$ cat src/rtl/fifo_pkg.sv
// Shared types for the SRAM FIFO read-side stream adapter.
package fifo_pkg;

   typedef enum logic [1:0] {
      OCC_EMPTY = 2'd0,
      OCC_ONE   = 2'd1,
      OCC_TWO   = 2'd2
   } occ_e;

   // Number of words the read-side skid buffer can hold.
   localparam int RDR_DEPTH = 2;

endpackage

$ cat src/rtl/fifo_rdr_skid.sv
// Two-entry register skid buffer. Entry 0 is the stream head and drives
// out_data. Words leave in strict arrival order.
module fifo_rdr_skid
   import fifo_pkg::*;
#(
   parameter int WIDTH = 128
) (
   input  logic             clk,
   input  logic             rstb,
   input  logic             push,
   input  logic [WIDTH-1:0] push_data,
   input  logic             out_ready,
   output logic             out_valid,
   output logic [WIDTH-1:0] out_data,
   output logic [1:0]       occ
);

   occ_e             occ_q, occ_d;
   logic [WIDTH-1:0] ent0_q, ent0_d;
   logic [WIDTH-1:0] ent1_q, ent1_d;
   logic             pop;

   assign pop      = out_valid & out_ready;
   assign out_data = ent0_q;
   assign occ      = occ_q;

   // Next occupancy and entry contents from push/pop.
   always_comb begin
      occ_d  = occ_q;
      ent0_d = ent0_q;
      ent1_d = ent1_q;
      case (occ_q)
         OCC_EMPTY: begin
            if (push) begin
               occ_d  = OCC_ONE;
               ent0_d = push_data;
            end
         end
         OCC_ONE: begin
            if (push && pop) begin
               ent0_d = push_data;
            end else if (push) begin
               occ_d  = OCC_TWO;
               ent1_d = push_data;
            end else if (pop) begin
               occ_d  = OCC_EMPTY;
            end
         end
         OCC_TWO: begin
            if (pop) begin
               ent0_d = ent1_q;
               // A prefetching FIFO can refill in the same cycle a word leaves.
               if (push) ent1_d = push_data;
               else      occ_d  = OCC_ONE;
            end
         end
         default: occ_d = OCC_EMPTY;
      endcase
   end

   // State and entry registers; out_valid is registered from next occupancy.
   always_ff @(posedge clk) begin
      if (!rstb) begin
         occ_q     <= OCC_EMPTY;
         ent0_q    <= '0;
         ent1_q    <= '0;
         out_valid <= 1'b0;
      end else begin
         occ_q     <= occ_d;
         ent0_q    <= ent0_d;
         ent1_q    <= ent1_d;
         out_valid <= (occ_d != OCC_EMPTY);
      end
   end

endmodule

$ cat src/rtl/fifo_stream_rdr.sv
// Drains a dual-port SRAM FIFO read port and presents the words as a
// valid/ready stream. Credit logic keeps at most two words buffered or in
// flight so the skid buffer never overflows.
// Optional: define FIFO_RDR_STATS_EN to add the rd_beats delivered-word counter.
module fifo_stream_rdr #(
   parameter int WIDTH      = 128,
   parameter int RD_LATENCY = 1
) (
   input  logic             clk,
   input  logic             rstb,
   output logic             fifo_rd_en,
   input  logic             fifo_rd_empty,
   input  logic [WIDTH-1:0] fifo_rd_data,
   output logic             out_valid,
   input  logic             out_ready,
   output logic [WIDTH-1:0] out_data
`ifdef FIFO_RDR_STATS_EN
   ,
   output logic [31:0]      rd_beats
`endif
);
   import fifo_pkg::*;

   if (RD_LATENCY != 0 && RD_LATENCY != 1) begin : g_bad_lat
      $error("fifo_stream_rdr: RD_LATENCY must be 0 or 1, got %0d", RD_LATENCY);
   end

   logic              push;
   logic              pop;
   logic              inflight;
   logic [1:0]        occ;
   logic signed [2:0] credit;

   assign pop = out_valid & out_ready;

   // A pop this cycle frees a slot that a same-cycle read may claim.
   assign credit = signed'(3'(RDR_DEPTH)) - signed'({1'b0, occ})
                 - signed'({2'b0, inflight}) + signed'({2'b0, pop});

   assign fifo_rd_en = rstb & ~fifo_rd_empty & (credit > 3'sd0);

   if (RD_LATENCY == 0) begin : g_lat0
      assign inflight = 1'b0;
      assign push     = fifo_rd_en;
   end else begin : g_lat1
      logic inflight_q;
      // One read outstanding; its data lands in the following cycle.
      always_ff @(posedge clk) begin
         if (!rstb) inflight_q <= 1'b0;
         else       inflight_q <= fifo_rd_en;
      end
      assign inflight = inflight_q;
      assign push     = inflight_q;
   end

   fifo_rdr_skid #(.WIDTH(WIDTH)) u_skid (
      .clk       (clk),
      .rstb      (rstb),
      .push      (push),
      .push_data (fifo_rd_data),
      .out_ready (out_ready),
      .out_valid (out_valid),
      .out_data  (out_data),
      .occ       (occ)
   );

`ifdef FIFO_RDR_STATS_EN
   logic [31:0] beats_q;
   // Count delivered words; wraps naturally at 32 bits.
   always_ff @(posedge clk) begin
      if (!rstb)    beats_q <= '0;
      else if (pop) beats_q <= beats_q + 32'd1;
   end
   assign rd_beats = beats_q;
`endif

   // Credit accounting must keep the buffer from being pushed while full.
   a_no_overrun: assert property (@(posedge clk) disable iff (!rstb)
      !(push && (occ == OCC_TWO) && !pop))
      else $error("fifo_stream_rdr: push into full skid buffer");

   // The FIFO must never be popped while it reports empty.
   a_no_pop_empty: assert property (@(posedge clk) disable iff (!rstb)
      !(fifo_rd_en && fifo_rd_empty))
      else $error("fifo_stream_rdr: rd_en while FIFO empty");

endmodule
$ cat config.mk
export PLATFORM = asap7
export DESIGN_NAME = fifo_stream_rdr
export DESIGN_NICKNAME = d
export VERILOG_FILES = /design/src/rtl/fifo_pkg.sv /design/src/rtl/fifo_rdr_skid.sv /design/src/rtl/fifo_stream_rdr.sv
export SDC_FILE = /design/constraint.sdc
export NUM_CORES = 1
export LEC_CHECK = 0
export BUFFER_PORTS_ARGS = -buffer_cell BUFx4_ASAP7_75t_R
export CAP_MARGIN = 15
export CORE_AREA = 1 1 25.2 25.4
export CORNER = BC
export DETAILED_ROUTE_END_ITERATION = 12
export DIE_AREA = 0 0 26.2 26.4
export SYNTH_ARGS = -nofsm -noshare
export SYNTH_HDL_FRONTEND = slang
export SYNTH_SLANG_ARGS = --single-unit
$ cat constraint.sdc
# times in ps, capacitances in fF
create_clock -name clk -period 190 [get_ports clk]
set_input_delay 57 -clock clk [delete_from_list [all_inputs] [get_ports clk]]
set_output_delay 57 -clock clk [all_outputs]
set_load 2 [all_outputs]
$ cat asap7_excerpts/config.mk
# Some lines of asap7/config.mk
# A value set with ?= is a default, which the design's own settings replace.
export DONT_USE_CELLS          = *x1p*_ASAP7* *xp*_ASAP7*
export DONT_USE_CELLS          += SDF* ICG*
export MIN_ROUTING_LAYER       ?= M2
export MIN_CLK_ROUTING_LAYER   ?= M4
export MAX_ROUTING_LAYER       ?= M7
$ cat asap7_excerpts/tech.lef
# Some lines of asap7/lef/asap7_tech_1x_201209.lef
LAYER M2
  TYPE ROUTING ;
  DIRECTION HORIZONTAL ;
  WIDTH 0.018 ;
  PITCH 0.045 0.036 ;
END M2
LAYER M3
  TYPE ROUTING ;
  DIRECTION VERTICAL ;
  PITCH 0.036 ;
  WIDTH 0.018 ;
END M3
LAYER M4
  TYPE ROUTING ;
  DIRECTION HORIZONTAL ;
  PITCH 0.048 ;
  WIDTH 0.024 ;
END M4
LAYER M5
  TYPE ROUTING ;
  DIRECTION VERTICAL ;
  PITCH 0.048 ;
  WIDTH 0.024 ;
END M5
LAYER M6
  TYPE ROUTING ;
  DIRECTION HORIZONTAL ;
  PITCH 0.064 ;
  WIDTH 0.032 ;
END M6
LAYER M7
  TYPE ROUTING ;
  DIRECTION VERTICAL ;
  PITCH 0.064 ;
  WIDTH 0.032 ;
  TYPE ROUTING ;
  DIRECTION VERTICAL ;
END M7
# Some lines of asap7/lef/asap7sc7p5t_28_R_1x_220121a.lef
SITE asap7sc7p5t
  CLASS CORE ;
  SIZE 0.054 BY 0.270 ;
END asap7sc7p5t
$ cat asap7_excerpts/setRC.tcl
# Some lines of asap7/setRC.tcl
# Resistance in kohm and capacitance in fF, per um of wire. Final timing uses extracted values instead.
set_layer_rc -layer M2 -resistance 4.62311E-02 -capacitance 1.84542E-01
set_layer_rc -layer M3 -resistance 3.63251E-02 -capacitance 1.53955E-01
set_layer_rc -layer M4 -resistance 2.03083E-02 -capacitance 1.89434E-01
set_layer_rc -layer M5 -resistance 1.93005E-02 -capacitance 1.71593E-01
set_layer_rc -layer M6 -resistance 1.18619E-02 -capacitance 1.76146E-01
set_layer_rc -layer M7 -resistance 1.25311E-02 -capacitance 1.47030E-01
set_wire_rc -signal -resistance 3.23151E-02 -capacitance 1.73323E-01
set_wire_rc -clock -resistance 5.13971E-02 -capacitance 1.44549E-01
$ cat asap7_excerpts/cells.lib
/* An excerpt, not the whole library; the values are those that the flow read. It holds, for a
   selection of cell families, the type with the most total area after synthesis (run 1). Some cells
   of the worst setup path after layout (run 1) are included. Some of that path's arcs have their
   delay table, in full. Of an arc's conditions, only those that set its delay on the path are kept.
   All files have the units and conditions of the first. Other cells, attributes and tables are
   omitted. */
/* asap7/lib/NLDM/asap7sc7p5t_AO_RVT_FF_nldm_211120.lib.gz */
library (asap7sc7p5t_AO_RVT_FF_nldm_211120) {
  delay_model : table_lookup;
  capacitive_load_unit (1,ff);
  leakage_power_unit : "1pW";
  time_unit : "1ps";
  voltage_unit : "1V";
  nom_temperature : 0;
  nom_voltage : 0.77;
  operating_conditions (PVT_0P77V_0C) {
    process : 1;
    temperature : 0;
    voltage : 0.77;
  }
  lu_table_template (delay_template_7x7_x1) {
    variable_1 : input_net_transition;
    variable_2 : total_output_net_capacitance;
  }
  cell (AO21x1_ASAP7_75t_R) {
    area : 0.08748;
    pin (Y) {
      direction : output;
      function : "(A1 * A2) + (B)";
      timing () {
        related_pin : "B";
        timing_sense : positive_unate;
        timing_type : combinational;
        when : "(!A1 * A2)";
        cell_rise (delay_template_7x7_x1) {
          index_1 ("5, 10, 20, 40, 80, 160, 320");
          index_2 ("0.72, 1.44, 2.88, 5.76, 11.52, 23.04, 46.08");
          values ( \
            "10.343, 12.4777, 16.3956, 24.0208, 39.1377, 69.298, 129.574", \
            "11.8318, 13.9384, 17.8686, 25.4949, 40.6422, 70.8095, 131.094", \
            "13.9533, 16.1035, 20.0729, 27.7224, 42.8609, 73.0289, 133.312", \
            "16.7949, 18.9545, 22.9151, 30.5959, 45.7958, 75.9679, 136.258", \
            "20.3276, 22.5761, 26.5879, 34.2678, 49.4493, 79.7124, 140.036", \
            "24.4726, 26.9243, 31.0385, 38.7229, 53.9251, 84.197, 144.622", \
            "28.6874, 31.5124, 35.9731, 43.7917, 58.9716, 89.3005, 149.705" \
          );
        }
      }
    }
    pin (A1) {
      direction : input;
      capacitance : 0.620008;
    }
    pin (A2) {
      direction : input;
      capacitance : 0.634173;
    }
    pin (B) {
      direction : input;
      capacitance : 0.634463;
    }
  }
}
/* asap7/lib/NLDM/asap7sc7p5t_OA_RVT_FF_nldm_211120.lib.gz */
library (asap7sc7p5t_OA_RVT_FF_nldm_211120) {
  lu_table_template (delay_template_7x7_x1) {
    variable_1 : input_net_transition;
    variable_2 : total_output_net_capacitance;
  }
  cell (OA211x2_ASAP7_75t_R) {
    area : 0.11664;
    leakage_power () {
      value : 109.87;
    }
    pin (Y) {
      direction : output;
      function : "(A1 * B * C) + (A2 * B * C)";
    }
    pin (A1) {
      direction : input;
      capacitance : 0.541166;
    }
    pin (A2) {
      direction : input;
      capacitance : 0.570419;
    }
    pin (B) {
      direction : input;
      capacitance : 0.437017;
    }
    pin (C) {
      direction : input;
      capacitance : 0.447261;
    }
  }
  cell (OA21x2_ASAP7_75t_R) {
    area : 0.10206;
    pin (Y) {
      direction : output;
      function : "(A1 * B) + (A2 * B)";
      timing () {
        related_pin : "B";
        timing_sense : positive_unate;
        timing_type : combinational;
        when : "(A1 * !A2)";
        cell_rise (delay_template_7x7_x1) {
          index_1 ("5, 10, 20, 40, 80, 160, 320");
          index_2 ("1.44, 2.88, 5.76, 11.52, 23.04, 46.08, 92.16");
          values ( \
            "16.2206, 18.7715, 23.1502, 31.1067, 46.4611, 76.8978, 137.659", \
            "17.1387, 19.688, 24.067, 32.0298, 47.3849, 77.8255, 138.587", \
            "18.9316, 21.4773, 25.8598, 33.8223, 49.1643, 79.6105, 140.368", \
            "21.713, 24.3251, 28.7729, 36.8195, 52.1936, 82.6403, 143.418", \
            "25.7161, 28.3808, 32.8934, 40.9589, 56.4464, 86.9932, 147.727", \
            "31.0501, 33.8855, 38.5195, 46.6284, 62.1785, 92.6434, 153.608", \
            "37.5161, 40.666, 45.6937, 54.1401, 69.7116, 100.244, 161.192" \
          );
        }
      }
    }
    pin (A1) {
      direction : input;
      capacitance : 0.618357;
    }
    pin (A2) {
      direction : input;
      capacitance : 0.64849;
    }
    pin (B) {
      direction : input;
      capacitance : 0.636321;
    }
  }
}
/* asap7/lib/NLDM/asap7sc7p5t_SIMPLE_RVT_FF_nldm_211120.lib.gz */
library (asap7sc7p5t_SIMPLE_RVT_FF_nldm_250407) {
  lu_table_template (delay_template_7x7) {
    variable_1 : input_net_transition;
    variable_2 : total_output_net_capacitance;
  }
  cell (AND3x1_ASAP7_75t_R) {
    area : 0.08748;
    pin (Y) {
      direction : output;
      function : "(A * B * C)";
      timing () {
        related_pin : "C";
        timing_sense : positive_unate;
        timing_type : combinational;
        cell_rise (delay_template_7x7) {
          index_1 ("5, 10, 20, 40, 80, 160, 320");
          index_2 ("0.72, 1.44, 2.88, 5.76, 11.52, 23.04, 46.08");
          values ( \
            "17.1344, 19.7394, 24.1915, 32.1907, 47.435, 77.6336, 137.918", \
            "17.804, 20.4043, 24.8589, 32.8505, 48.1122, 78.3154, 138.603", \
            "19.0026, 21.6116, 26.0782, 34.0846, 49.3432, 79.5548, 139.834", \
            "20.7297, 23.4116, 27.9541, 36.0842, 51.4143, 81.6178, 141.896", \
            "23.4045, 26.1564, 30.7353, 38.9204, 54.353, 84.6764, 144.965", \
            "27.0181, 29.9648, 34.7576, 43.1155, 58.604, 88.9535, 149.403", \
            "31.4445, 34.7351, 39.9432, 48.6956, 64.5387, 95.1238, 155.654" \
          );
        }
      }
    }
    pin (A) {
      direction : input;
      capacitance : 0.653322;
    }
    pin (B) {
      direction : input;
      capacitance : 0.612447;
    }
    pin (C) {
      direction : input;
      capacitance : 0.645417;
    }
  }
  cell (AND4x1_ASAP7_75t_R) {
    area : 0.10206;
    cell_leakage_power : 60.849;
    leakage_power () {
      value : 60.849;
    }
    pin (Y) {
      direction : output;
      function : "(A * B * C * D)";
    }
    pin (A) {
      direction : input;
      capacitance : 0.65759;
    }
    pin (B) {
      direction : input;
      capacitance : 0.613859;
    }
    pin (C) {
      direction : input;
      capacitance : 0.612111;
    }
    pin (D) {
      direction : input;
      capacitance : 0.630056;
    }
  }
  cell (NAND2x1_ASAP7_75t_R) {
    area : 0.08748;
    cell_leakage_power : 73.0228;
    leakage_power () {
      value : 73.0228;
    }
    pin (Y) {
      direction : output;
      function : "(!A) + (!B)";
    }
    pin (A) {
      direction : input;
      capacitance : 1.07898;
    }
    pin (B) {
      direction : input;
      capacitance : 1.08055;
    }
  }
}
/* asap7/lib/NLDM/asap7sc7p5t_SEQ_RVT_FF_nldm_220123.lib */
library (asap7sc7p5t_SEQ_RVT_FF_nldm_220123) {
  cell (DFFHQNx1_ASAP7_75t_R) {
    area : 0.2916;
    leakage_power () {
      value : 150.698;
    }
    pin (QN) {
      direction : output;
      function : "IQN";
    }
    pin (CLK) {
      direction : input;
      capacitance : 0.52201;
    }
    pin (D) {
      direction : input;
      capacitance : 0.62135;
    }
    ff (IQN,IQNN) {
      clocked_on : "CLK";
      next_state : "!D";
    }
  }
}
* After elaboration in Yosys (flattened, before gate mapping)
Index checks and enable logic that the tools add are counted.
Word-level totals: bits in writable memories 0, memories 0, input bits 132, bits in read-only memories 0, bits in latches 0, output and inout port bits 130, flip-flop bits (word level) 260
Cells by class: eq/ne operators 6, multiply operators 0, multiplexer cells 15, bitwise operators 4, reduce and logical (&&, ||, !) cells 7, shift-type cells 0, magnitude comparators 1, add/subtract/negate cells 3, divide/modulo/power cells 0
Operators with widths (count):
- $mux 128 | 6
- $pmux 128 s3 | 1
- $pmux 128 s2 | 1
- $mux 2 | 6
- $ne 2x2->1 const B | 3
- $pmux 2 s3 | 1
- $reduce_and 4->1 | 1
- $reduce_bool 2->1 | 2
- $add 3x2->3 | 1
- $and 1x1->1 | 3
- $gt 3x1->1 const B | 1
- $reduce_and 3->1 | 1
- $reduce_bool 3->1 | 1
- $sub 2x2->3 const A | 1
- $sub 3x2->3 | 1
- $eq 2x1->1 const B | 1
- $eq 2x2->1 const B | 1
- $logic_not 2->1 | 1
- $ne 2x1->1 const B | 1
- $logic_and 1x1->1 | 1
- $not 1->1 | 1

* Logic depth before layout (Yosys ltp)
Gate-level depths: netlist (run 1).
depth after elaboration 6, gate-level depth with buffers 7

* Hierarchy
From an unflattened synthesis (run 1), not the netlist that was laid out.
Second synthesis, totals: cell total of the unflattened synthesis 1629, area, all modules 196.057 µm²
Modules (own cells, without submodules):
- fifo_rdr_skid | instances 1, cells an instance 1621, area each 194.818 µm²
- fifo_stream_rdr | instances 1, cells an instance 8, area each 1.239 µm²

* Worst setup path before layout (run 1)
OpenSTA, ideal clock, no wires.
path kind in2out, from input port rstb, to output port fifo_rd_en, data arrival time 142.4 ps, stages on the path 4, required time 133.0 ps, path slack -9.4 ps, cell sequence BUFx2 BUFx2 BUFx2 AND3x1
On the way: longest elaborated chain between the ends 2
Ends and longest elaborated chain:
- start: declaration | line fifo_stream_rdr.sv:10 | input logic rstb,
- $and 1x1->1 (2 in series) | line fifo_stream_rdr.sv:40 | assign fifo_rd_en = rstb & ~fifo_rd_empty & (credit > 3'sd0);
- end: declaration | line fifo_stream_rdr.sv:11 | output logic fifo_rd_en,
No other way between the ends.

* Final worst setup path (run 1)
from register u_skid.occ_q[1], in the netlist u_skid.occ[1], to output port fifo_rd_en
On the way: longest elaborated chain between the ends 5
Ends and longest elaborated chain:
- start: declaration | line fifo_rdr_skid.sv:18 | occ_e occ_q, occ_d;
- start signal: assignment | line fifo_rdr_skid.sv:64 | occ_q <= OCC_EMPTY;
- start signal: assignment | line fifo_rdr_skid.sv:69 | occ_q <= occ_d;
- $sub 2x2->3 | line fifo_stream_rdr.sv:37 | assign credit = signed'(3'(RDR_DEPTH)) - signed'({1'b0, occ})
- $sub 3x2->3 | line fifo_stream_rdr.sv:38 | - signed'({2'b0, inflight}) + signed'({2'b0, pop});
- $add 3x2->3 | line fifo_stream_rdr.sv:38
- $gt 3x1->1 | line fifo_stream_rdr.sv:40
- $and 1x1->1 | line fifo_stream_rdr.sv:40
No other way between the ends.

* Use of the excerpt's cells after synthesis (run 1)
Cells by type:
- DFFHQNx1 | count 260, area 75.816 µm²
- OA211x2 | count 257, area 29.976 µm²
- NAND2x1 | count 257, area 22.482 µm²
- AND4x1 | count 129, area 13.166 µm²
- AO21x1 | count 131, area 11.460 µm²
- OA21x2 | count 3, area 0.306 µm²
- AND3x1 | count 2, area 0.175 µm²
- other types (12) | count 286, area 19.770 µm²
- all cells | count 1325, area 173.152 µm²

* Cell delays on the worst setup path of the routed design (run 1)
Loads are pin plus wire capacitance. Wire resistance can move a delay away from a plain table lookup.
Launch: path kind reg2out, launch clock arrival 64.0 ps
Arc by arc:
- DFFHQNx1 | arc CLK->QN, transitions rise->rise, wire delay to the input 0.0 ps, input slew 13.3 ps, load capacitance 1.98 fF, cell delay 41.5 ps, output arrival 105.5 ps
- BUFx3 | arc A->Y, transitions rise->rise, wire delay to the input 0.1 ps, input slew 20.7 ps, load capacitance 2.52 fF, cell delay 17.0 ps, output arrival 122.6 ps
- OA21x2 | arc B->Y, transitions rise->rise, wire delay to the input 0.4 ps, input slew 9.0 ps, load capacitance 0.72 fF, cell delay 15.7 ps, output arrival 138.7 ps
- AO21x1 | arc B->Y, transitions rise->rise, wire delay to the input 0.1 ps, input slew 6.8 ps, load capacitance 1.70 fF, cell delay 13.6 ps, output arrival 152.4 ps
- AND3x1 | arc C->Y, transitions rise->rise, wire delay to the input 0.2 ps, input slew 13.6 ps, load capacitance 1.80 fF, cell delay 21.8 ps, output arrival 174.4 ps
- BUFx4f | arc A->Y, transitions rise->rise, wire delay to the input 0.4 ps, input slew 16.1 ps, load capacitance 2.17 fF, cell delay 14.9 ps, output arrival 189.7 ps
At the end point: data arrival time 189.8 ps, required time 133.0 ps, path slack -56.8 ps

==> flow_results.org, run 1 <==
** Placement
- The wire-length estimate of the detail-placed layout is 3040 um.
- The congestion estimate from routability-driven global placement came to 0.553.
- The count of buffers added on input and output ports is 261.
- Placed insts :: 1,715

** Power and ir drop
- Sw frac :: 0.245
- Share of total power in combinational logic :: 0.212
- Internal power consumption :: 3.90 mW
- Switching power summed over all nets :: 1.26 mW
- Power density relative to cell area :: 21,000 nW/um2
- In this run the static leakage power is 208 nW.
- IR analysis of the VDD net gives a maximum drop of 0.00780 V.
- Portion of total power attributed to the clock network :: 0.346
- Of the total power, registers draw 0.442.

** Routing
- After detailed routing, the wire length on M2 is 1980 um.
- Detailed Routing Iterations Pass 1 :: 4
- In this run, the number of DRC markers left after iteration 0 of detailed routing was 306.
- Dividing the detail-routed wire length by the instance count gives 2.54 um.
- Aggregate routed wire length :: 4920 um
- Detailed routing placed a total of 2310 um of wire on M3.
- For this block, the via count after detailed routing is 14,200.
- DRC violations left :: 0
- Final antenna-violating net count :: 0
- Average via count per standard cell :: 7.36
- M4 layer wire length in the routed design :: 439 um

** Finish
- Non-filler cells in the finished layout :: 1,933
- The filler cells instantiated in the layout total 2,684.
- Net count reported at finish :: 1,876
- Most common cell after layout, fill and taps aside :: DFFHQNx1_ASAP7_75t_R
- Diode count :: 0
- Summing all flip-flop and latch instances after layout gives 75.8 um2.
- Of the cells placed in the final design, the portion with a size suffix greater than 1 is 0.508.
- Area overhead of the layout relative to synthesis :: 41.9%
- The top cell types in the final layout, fill and taps aside, are 260 x DFFHQNx1_ASAP7_75t_R, 257 x OA211x2_ASAP7_75t_R, 242 x NAND2x1_ASAP7_75t_R.
- Total area of multi-input combinational cells :: 79.7 um2

** Global route
- For this run the aggregate overflow at the end of global routing stands at 0.
- Aggregate global-route resource usage :: 0.0773
- First-pass GRT wire length :: 6920 um
- The via count of the first global-routing pass came to 12,600.
- Entering global routing, the biggest net connects 51 pins.

** Floorplan
- Overall die height :: 26.4 um
- In this run the horizontal extent of the chip is 26.2 um.
- Initial Utilization :: 0.295
- The die covers 692 um2.
- The floorplan has 90 rows.
- Floorplan Core Area :: 587 um2
- Top Ports :: 262

** Timing
- RSZ-0062 raised after global routing :: true
- Once routing completed, OpenROAD measured the worst setup slack at -56.8 ps.
- Post-route clock period utilization :: 1.30
- Headroom to the max-slew limit :: 0.790
- At the pin with the least slew margin, the transition time is 67.1 ps.
- The max-slew violation count was 0.
- Setup violations remaining at the end of the flow were counted as 247.
- Final hold violations :: 0
- Clock skew after layout :: 5.74 ps
- F_max :: 4050 MHz
- Final Hold Slack :: 12.1 ps
- Setup total negative slack on the finished layout was measured at -2827 ps.
- Post-layout minimum cycle time :: 247 ps

** Synthesis
- The fraction of the mapped netlist area in compound gates is 0.243.
- Of the total synthesized cell area, the portion taken by full adders, half adders and majority gates is 0.
- Of the total synthesized cell area, the portion taken by XOR and XNOR cells is 0.
- Post-synthesis cell area :: 173 um2
- Post-synthesis cell type count :: 19
- Count of synthesis-stage warnings from yosys :: 1
- When the netlist entered floorplanning its net count stood at 1,457.
- Synthesis produced 1,325 cells.
- Area fraction in and, or, nand and nor cells after synthesis :: 0.211
- Sequential fraction of the synthesis area :: 0.438
- Flip-flop and latch count after synthesis :: 260
- By area, the combinational part of the netlist is dominated by compound AO/OA/AOI/OAI gates.
- The average instance in the mapped netlist occupies 0.131 um2.

** Setup path
- Required time of the critical path :: 133 ps
- CP Data Arrival Time :: 190 ps
- Category of the critical setup timing path :: reg2out
- The worst setup path is launched from a register.
- The worst setup path is captured at a primary output.
- Maximum net fanout on the critical path :: 3
- Flop2flop setup slack :: -20 ps

** Min path
- Kind of path behind the tightest hold check :: in2reg

** Clock tree
- H-tree level count :: 1
- Largest buffer count on any clock path :: 3
- The root buffer cell chosen for the clock tree is BUFx8_ASAP7_75t_R.
- CTS clk-pin slew, worst paths :: 13 ps
- Clock tree from TritonCTS :: built
- The clock net in this run drives a total of 260 sinks.
- Clock latency at the later pin of the worst-skew pair :: 67 ps
- Number of buffers inserted during clock tree synthesis :: 16

** Status
- The run finished, with violations left.
- Violations in the final reports :: setup timing

** Flow run
- The tool flagged a number of max-cap violations equal to 0.
==> critical path, stage by stage (launching register included) <==
cell	delay, ps
DFFHQNx1_ASAP7_75t_R	41
BUFx3_ASAP7_75t_R	17
OA21x2_ASAP7_75t_R	16
AO21x1_ASAP7_75t_R	14
AND3x1_ASAP7_75t_R	22
BUFx4f_ASAP7_75t_R	15
==> sequential cells by signal, indices dropped and copies added (netlist names) <==
register and flops:
u_skid.ent1_q 128, u_skid.out_data 128, u_skid.occ 2, g_lat1.inflight_q 1, u_skid.out_valid 1
==> cell type report <==
| type | instances | area share |
|---|---|---|
| Sequential cell | 260 | 0.309 |
| Multi-Input combinational cell | 790 | 0.324 |
| Timing Repair Buffer | 542 | 0.290 |
| Tap cell | 180 | 0.0214 |
| Clock buffer | 26 | 0.0278 |
| Clock inverter | 1 | 0.00142 |
| Inverter | 134 | 0.0262 |
==> metrics by stage <==
step	instance area [um2]	util	power, mW	setup slack, ps
floorplan	173	-	2.85	1.02
detailed placement	204	0.348	3.17	-34.4
CTS	230	0.392	5.09	-62.0
finish	246	0.419	5.16	-56.8
global route	246	0.419	5.27	-65.1
global placement	204	0.348	3.17	-32.0
==> routing by layer <==
| metal | GRT usage | up-vias | part of all wire |
|---|---|---|---|
| M1 | - | 5459 | - |
| M2 | 0.189 | 7728 | 0.40 |
| M3 | 0.150 | 855 | 0.47 |
| M4 | 0.0179 | 181 | 0.089 |
| M5 | 0.0203 | 0 | 0.037 |
| M6 | 0 | 0 | 0 |
| M7 | 0 | - | 0 |
==> path summary, 6_finish.rpt <==
path	start	to	cells after the start
min reg2reg	u_skid.out_data[62]$_SDFFE_PN0P_	u_skid.out_data[62]$_SDFFE_PN0P_	3
max	u_skid.occ[1]$_SDFF_PN0_	fifo_rd_en	5
max reg2reg	u_skid.occ[0]$_SDFF_PN0_	u_skid.ent1_q[56]$_SDFFE_PN0P_	10
min	fifo_rd_empty	g_lat1.inflight_q$_SDFF_PN0_	3
==> power groups by stage <==
stage	Sequential [mW]	Clock, mW	Combinational [mW]
floorplan	2.34	0	0.509
global route	2.28	1.86	1.14
CTS	2.28	1.81	1.01
global placement	2.34	0	0.825
finish	2.28	1.78	1.09
detailed placement	2.34	0	0.828
==> logic make-up after synthesis <==
family,after synthesis
compound gates,394
flops,260
buf+inv,275
simple gates,396
==> synthesized netlist by cell type, drive strengths merged <==
| cell type | count | share of area |
|---|---|---|
| AO21 | 131 | 0.066 |
| INV | 134 | 0.034 |
| BUF | 141 | 0.074 |
| AO22 | 1 | 0.00076 |
| OR2 | 1 | 0.00051 |
| OA211 | 257 | 0.17 |
| AND2 | 5 | 0.0025 |
| OR3 | 2 | 0.0010 |
| AND4 | 129 | 0.076 |
| OA21 | 3 | 0.0018 |
| OAI21 | 2 | 0.0013 |
| AND3 | 2 | 0.0010 |
| DFFHQN | 260 | 0.44 |
| NAND2 | 257 | 0.13 |
==> what timing repair did <==
action,CTS,global route
endpoints found under the setup margin,244,341
gates resized for setup,235,181
setup buffers,95,44
gates cloned,28,34
pin swaps,77,68
hold buffers,0,0
Power figures use the tool's default switching activity.
==> inputs of run 2 (changes only) <==
==> constraint.sdc (replaced) <==
# times in ps, capacitances in fF
create_clock -name clk -period 190 [get_ports clk]
set_input_delay 19 -clock clk [delete_from_list [all_inputs] [get_ports clk]]
set_output_delay 19 -clock clk [all_outputs]
set_load 2 [all_outputs]
==> flow_results.org, run 2 (synthesis results as in run 1) <==
** Status
- Outcome :: complete, but fails checks
- The final reports fail on setup timing.

** Setup path
- Beginning of the worst register-to-register path :: u_skid.occ[0]$_SDFF_PN0_
- Crit start category :: register
- Number of cells on the worst reg-to-reg path :: 7
- The critical path is of the reg2reg type.
- The critical path ends at u_skid.out_data[8]$_SDFFE_PN0P_.
- In this run the register-to-register setup slack is -20 ps.
- CP Data Arrival Time :: 264 ps
- Endpoint of the worst-slack reg-to-reg timing path :: u_skid.out_data[8]$_SDFFE_PN0P_
- Maximum net fanout on the critical path :: 13
- At the worst endpoint, the required time is 244 ps.
- CP Launch Point :: u_skid.occ[0]$_SDFF_PN0_
- Critical path endpoint category :: register

** Global route
- The first global-routing pass estimated 7180 um of wire.
- The via count of the first global-routing pass is 13,600.
- Maximum number of pins on one net before global-route repair :: 69
- Across every metal layer, demand over resource in global routing totals 0.0794.
- For this run the aggregate overflow at the end of global routing stands at 0.

** Routing
- Vias post-DR :: 14,900
- After detailed routing, the average wire length per cell comes to 2.30 um.
- Average via count per standard cell :: 7.10
- The first routing iteration left 359 violations.
- Aggregate routed wire length :: 4810 um
- Detailed Routing Iterations Pass 1 :: 4
- In the routed design, unresolved DRC markers number 0.
- Final antenna-violating net count :: 0

** Clock tree
- In this run, CTS created clock tree buffers numbering 16.
- CTS clk-pin slew, worst paths :: 15 ps
- Root Buffer Master :: BUFx8_ASAP7_75t_R
- The clock net in this run drives a total of 260 sinks.
- TritonCTS built the clock tree.
- Clock latency at the later pin of the worst-skew pair :: 67 ps
- In this run the number of H-tree levels came out at 1.
- Largest buffer count on any clock path :: 3

** Finish
- The final layout contains 2,037 nets.
- Fraction of layout instances using a drive strength above 1 :: 0.536
- Filler cell count :: 2,690
- The number of antenna diodes in the final layout is 0.
- Leaving out fill and tap cells, the most frequent cell in the layout is BUFx2_ASAP7_75t_R.
- Total area of multi-input combinational cells :: 80.3 um2
- Compared with the post-synthesis result, the final layout area differs by 41.9%.
- Most frequent cells in the layout :: 308 x BUFx2_ASAP7_75t_R, 262 x BUFx4_ASAP7_75t_R, 259 x DFFHQNx1_ASAP7_75t_R
- Sequential cell area in the final layout :: 75.8 um2

** Power and ir drop
- Power spread over the standard cell area amounts to 20,300 nW/um2.
- Total power for the finished layout comes to 4.98 mW.
- VDD sags by at most 0.00686 V.
- Static power due to leakage :: 188 nW

** Timing
- The max-slew violation count came to 0.
- The number of hold violations in the final report was 0.
- RSZ-0062 raised after global routing :: true
- Smallest setup slack after layout :: -20.1 ps
- Final hold analysis gives a worst-case slack of 3.22 ps.
- Post-route clock period utilization :: 1.11
- Post-layout minimum cycle time :: 210 ps
- Derived from the worst setup path, the maximum achievable clock frequency is 4760 MHz.
- For the pin with the worst max-slew slack, the measured transition is 104 ps.
- Headroom to the max-slew limit :: 0.674
- Across the routed clock network, the largest skew measured is 7.70 ps.
- Final setup viols :: 215

** Placement
- Buffers placed on the I/O ports in this run total 261.
- Routability-driven placement finished with a final weighted congestion of 0.556.
- Detailed placement ended at an HPWL of 3000 um.

** Floorplan
- Die Wd :: 26.2 um
- Floorplan row count :: 90
- In this run the count of I/O pins placed on the die edge is 262.
- The die covers 692 um2.
- Overall die height :: 26.4 um
- For this configuration, the core starts out at a cell density of 0.295.
- The region available for standard cell placement spans 587 um2.

** Min path
- The min-delay analysis places its worst path in the category in2reg.
- In this run the most critical hold path is launched from fifo_rd_data[67].

** Flow run
- Max_cap viols :: 0
## run 2: changes by cell type in the layout (fill, tap and decap cells not counted), sizes merged
cell | before | now
INV | 134 | 135
BUF | 568 | 729
## run 2: area by class of cell
type,count,area share
sequential,260,0.309
timing repair buffer,703,0.293
inverter,134,0.0239
clock inverter,2,0.00160
clock buffer,26,0.0253
tap,180,0.0214
multi-input combinational,790,0.327
## run 2: layer usage
layer  GRT usage  wire length [um]  up-vias
M7             0                 0        -
M6             0                 0        0
M5        0.0198               173        0
M4        0.0182               389      200
M3         0.162              2340      841
M2         0.186              1910     8060
M1             -                 -     5782
## run 2: worst min path at each step
stage | endpoint | slack, ps | depth (start not counted)
floorplan | g_lat1.inflight_q$_SDFF_PN0_ | 25 | 2
global placement | g_lat1.inflight_q$_SDFF_PN0_ | 42 | 3
detailed placement | g_lat1.inflight_q$_SDFF_PN0_ | 42 | 3
CTS | u_skid.ent1_q[52]$_SDFFE_PN0P_ | 0.008 | 4
global route | u_skid.ent1_q[86]$_SDFFE_PN0P_ | 0.09 | 4
finish | u_skid.ent1_q[67]$_SDFFE_PN0P_ | 3 | 4
## run 2: worst max-delay path, stage by stage (launching register included)
cell                  delay, ps
DFFHQNx2_ASAP7_75t_R         47
BUFx3_ASAP7_75t_R            19
AND2x6_ASAP7_75t_R           18
BUFx6f_ASAP7_75t_R           15
BUFx4_ASAP7_75t_R            39
NAND2x1_ASAP7_75t_R           9
OA211x2_ASAP7_75t_R          20
AO21x1_ASAP7_75t_R           14
## run 2: through the flow
stage,cells,cell area [um2],utilization,setup WS (ps),TNS (ps)
6_report,2095,246,0.419,-20.1,-1445
3_5_place_dp,1708,202,0.345,-12.1,-1148
5_1_grt,2095,246,0.419,-26.5,-2619
2_1_floorplan,1325,173,-,3.47,0
3_3_place_gp,1708,202,0.345,-8.56,-850
4_1_cts,2077,241,0.412,-23.0,-568
## run 2: power by group
part           switching [mW]  internal [mW]
Sequential             0.0510           2.23
Combinational           0.424          0.605
Clock                   0.776          0.900
## run 2: repair_timing
| action | 4_1_cts | 5_1_grt |
|---|---|---|
| setup buffers | 21 | 1 |
| cloned | 25 | 11 |
| endpoints found under the setup margin | 166 | 246 |
| gates resized for setup | 125 | 54 |
| hold endpoints to repair | 257 | 6 |
| hold buffers | 297 | 6 |
| pin swaps | 69 | 3 |
==> inputs of run 3 (changes only) <==
Settings changed: PLACE_DENSITY set to 0.58.
==> flow_results.org, run 3 (synthesis results as in run 1) <==
** Setup path
- The signal on the critical path passes through BUFx3, INVx3, AND4x1, OAI21x1, BUFx3, BUFx12f, BUFx12f, NAND2x2, OA211x2.
- Maximum net fanout on the critical path :: 8
- The worst setup path is captured at a register.
- At the worst endpoint, the required time is 246 ps.
- The worst setup path is launched from a register.
- In this design, the stage delay of the slowest critical-path cell is 39 ps.
- Critical-path cell with the highest stage delay :: DFFHQNx1_ASAP7_75t_R
- Category of the critical setup timing path :: reg2reg
- CP Data Arrival Time :: 268 ps

** Floorplan
- The floorplan step defined a die boundary enclosing 692 um2.
- The die is 26.2 um wide.
- Top Ports :: 262
- Overall die height :: 26.4 um
- The initial utilization of the core area, before any placement, comes to 0.295.
- Floorplan Core Area :: 587 um2
- The initialized floorplan defines 90 standard-cell rows.

** Status
- Outcome :: complete, but fails checks
- Violations in the final reports :: setup timing

** Clock tree
- H-tree level count :: 1
- In this run the clock root is driven by a BUFx8_ASAP7_75t_R.
- Number of clock sinks :: 260
- TritonCTS built the clock tree.
- The number of clock buffers added by TritonCTS is 16.
- Largest buffer count on any clock path :: 3
- Clock latency at the later pin of the worst-skew pair :: 72 ps
- CTS clk-pin slew, worst paths :: 17 ps

** Finish
- In the final layout, the share of cells above drive strength 1 is 0.581.
- The number of antenna diodes in the final layout is 0.
- Net count reported at finish :: 2,113
- The library cells used most frequently in the layout, excluding fill and tap cells, are 345 x BUFx2_ASAP7_75t_R, 261 x BUFx4_ASAP7_75t_R, 260 x DFFHQNx1_ASAP7_75t_R.
- Leaving out fill and tap cells, the most frequent cell in the layout is BUFx2_ASAP7_75t_R.
- Relative to the synthesized area, the layout overhead comes to 50.0%.

** Placement
- Detailed placement finished with a half-perimeter wire length of 3020 um.
- At the end of routability-driven placement, the weighted congestion stood at 0.547.
- Input and output buffers added on the ports amount to 261.

** Timing
- Across all hold checks on the routed design, the worst slack comes to 1.38 ps.
- The number of hold violations in the final report was 0.
- Based on the critical path, the design can be clocked at up to 4720 MHz.
- Worst Tran Pin Value :: 80.9 ps
- Dividing the final minimum period by the clock period gives 1.12.
- Final setup viols :: 254
- In the final timing run, aggregate negative setup slack is -2353 ps.
- In this run the tightest slew margin relative to its limit is 0.747.
- Final slew viol count :: 0
- In the post-route analysis, the smallest setup slack over all paths is -21.9 ps.
- Clock skew after layout :: 11.7 ps
- RSZ-0062 raised after global routing :: true
- Subtracting the final worst setup slack from the clock period gives 212 ps.

** Power and ir drop
- For this design the static power due to leakage is 205 nW.
- VDD sags by at most 0.00792 V.
- Summing internal, switching and leakage power gives 5.22 mW.
- Power density relative to cell area :: 20,100 nW/um2

** Routing
- Average wire per standard cell :: 2.29 um
- Using the TritonRoute via totals, the vias-per-cell ratio works out to 7.04.
- Summing over every cut layer, the via total after detailed routing is 15,300.
- DRC violation total after the first TritonRoute iteration :: 348
- Final antenna-violating net count :: 0
- For this run, design rule violations remaining after detail routing come to 0.
- Aggregate routed wire length :: 4960 um
- Detailed Routing Iterations Pass 1 :: 4

** Global route
- Maximum number of pins on one net before global-route repair :: 52
- Via count of the first global-routing pass :: 14,200
- Global routing finished with a remaining overflow of 0.
- The first global-routing pass estimated 7410 um of wire.
- For this run, the total global-route usage over all layers was measured as 0.0817.

** Min path
- Kind of path behind the tightest hold check :: in2reg

** Flow run
- Max-cap violations in this run came to 0.
==> run 3: cell types whose count changed in the layout (fill, tap and decap cells not counted), sizes merged <==
cell	delta
INV	+3
BUF	+73
==> run 3: stage by stage <==
step	worst slack, ps	instances	instance area, um2	util
2_1_floorplan	3.47	1325	173	-
3_3_place_gp	-12.0	1715	203	0.346
3_5_place_dp	-14.9	1715	203	0.346
4_1_cts	-20.2	2138	251	0.428
5_1_grt	-27.8	2171	260	0.443
6_report	-21.9	2171	260	0.443
==> run 3: final timing paths <==
kind	from	end	slack (ps)	depth (start not counted)
worst max-delay path	u_skid.occ[1]$_SDFF_PN0_	u_skid.ent1_q[81]$_SDFFE_PN0P_	-22	9
worst min-delay path	fifo_rd_data[7]	u_skid.ent1_q[7]$_SDFFE_PN0P_	1	4
worst max register to register	u_skid.occ[1]$_SDFF_PN0_	u_skid.ent1_q[81]$_SDFFE_PN0P_	-22	9
worst min register to register	u_skid.out_data[27]$_SDFFE_PN0P_	u_skid.out_data[27]$_SDFFE_PN0P_	53	3
==> run 3: what timing repair did <==
action	CTS	global route
setup buffers	23	16
endpoints found under the hold margin	257	14
endpoints found under the setup margin	228	256
hold buffers	333	12
gates resized for setup	190	117
gates cloned	39	16
pin swaps	58	123
==> run 3: cell type report <==
type	count	area (um2)
flip-flops and latches	260	75.8
multi-input cells	790	83.5
well taps	180	5.25
clock inverters	5	0.729
fillers	2672	327
repair buffers	779	81.8
inverters	134	5.90
clock buffers	23	6.71
==> run 3: per-layer routing <==
metal  GRT usage  vias to the layer above  wire length, um
M1             -                     5934                -
M2         0.187                     8316             1920
M3         0.172                      838             2490
M4        0.0194                      185              399
M5        0.0173                        0              154
M6             0                        0                0
M7             0                        -                0
==> run 3: critical path, delay by kind of cell, from the launching register on <==
family	cells	cell delay (ps)
DFF	1	39
buffers and inverters	5	81
and+or+nand+nor	2	37
AOI/OAI and AO/OA	2	37
==> run 3: power by group <==
part	switching [mW]	internal, mW
Combinational	0.447	0.668
Clock	0.800	1.02
Sequential	0.0562	2.22
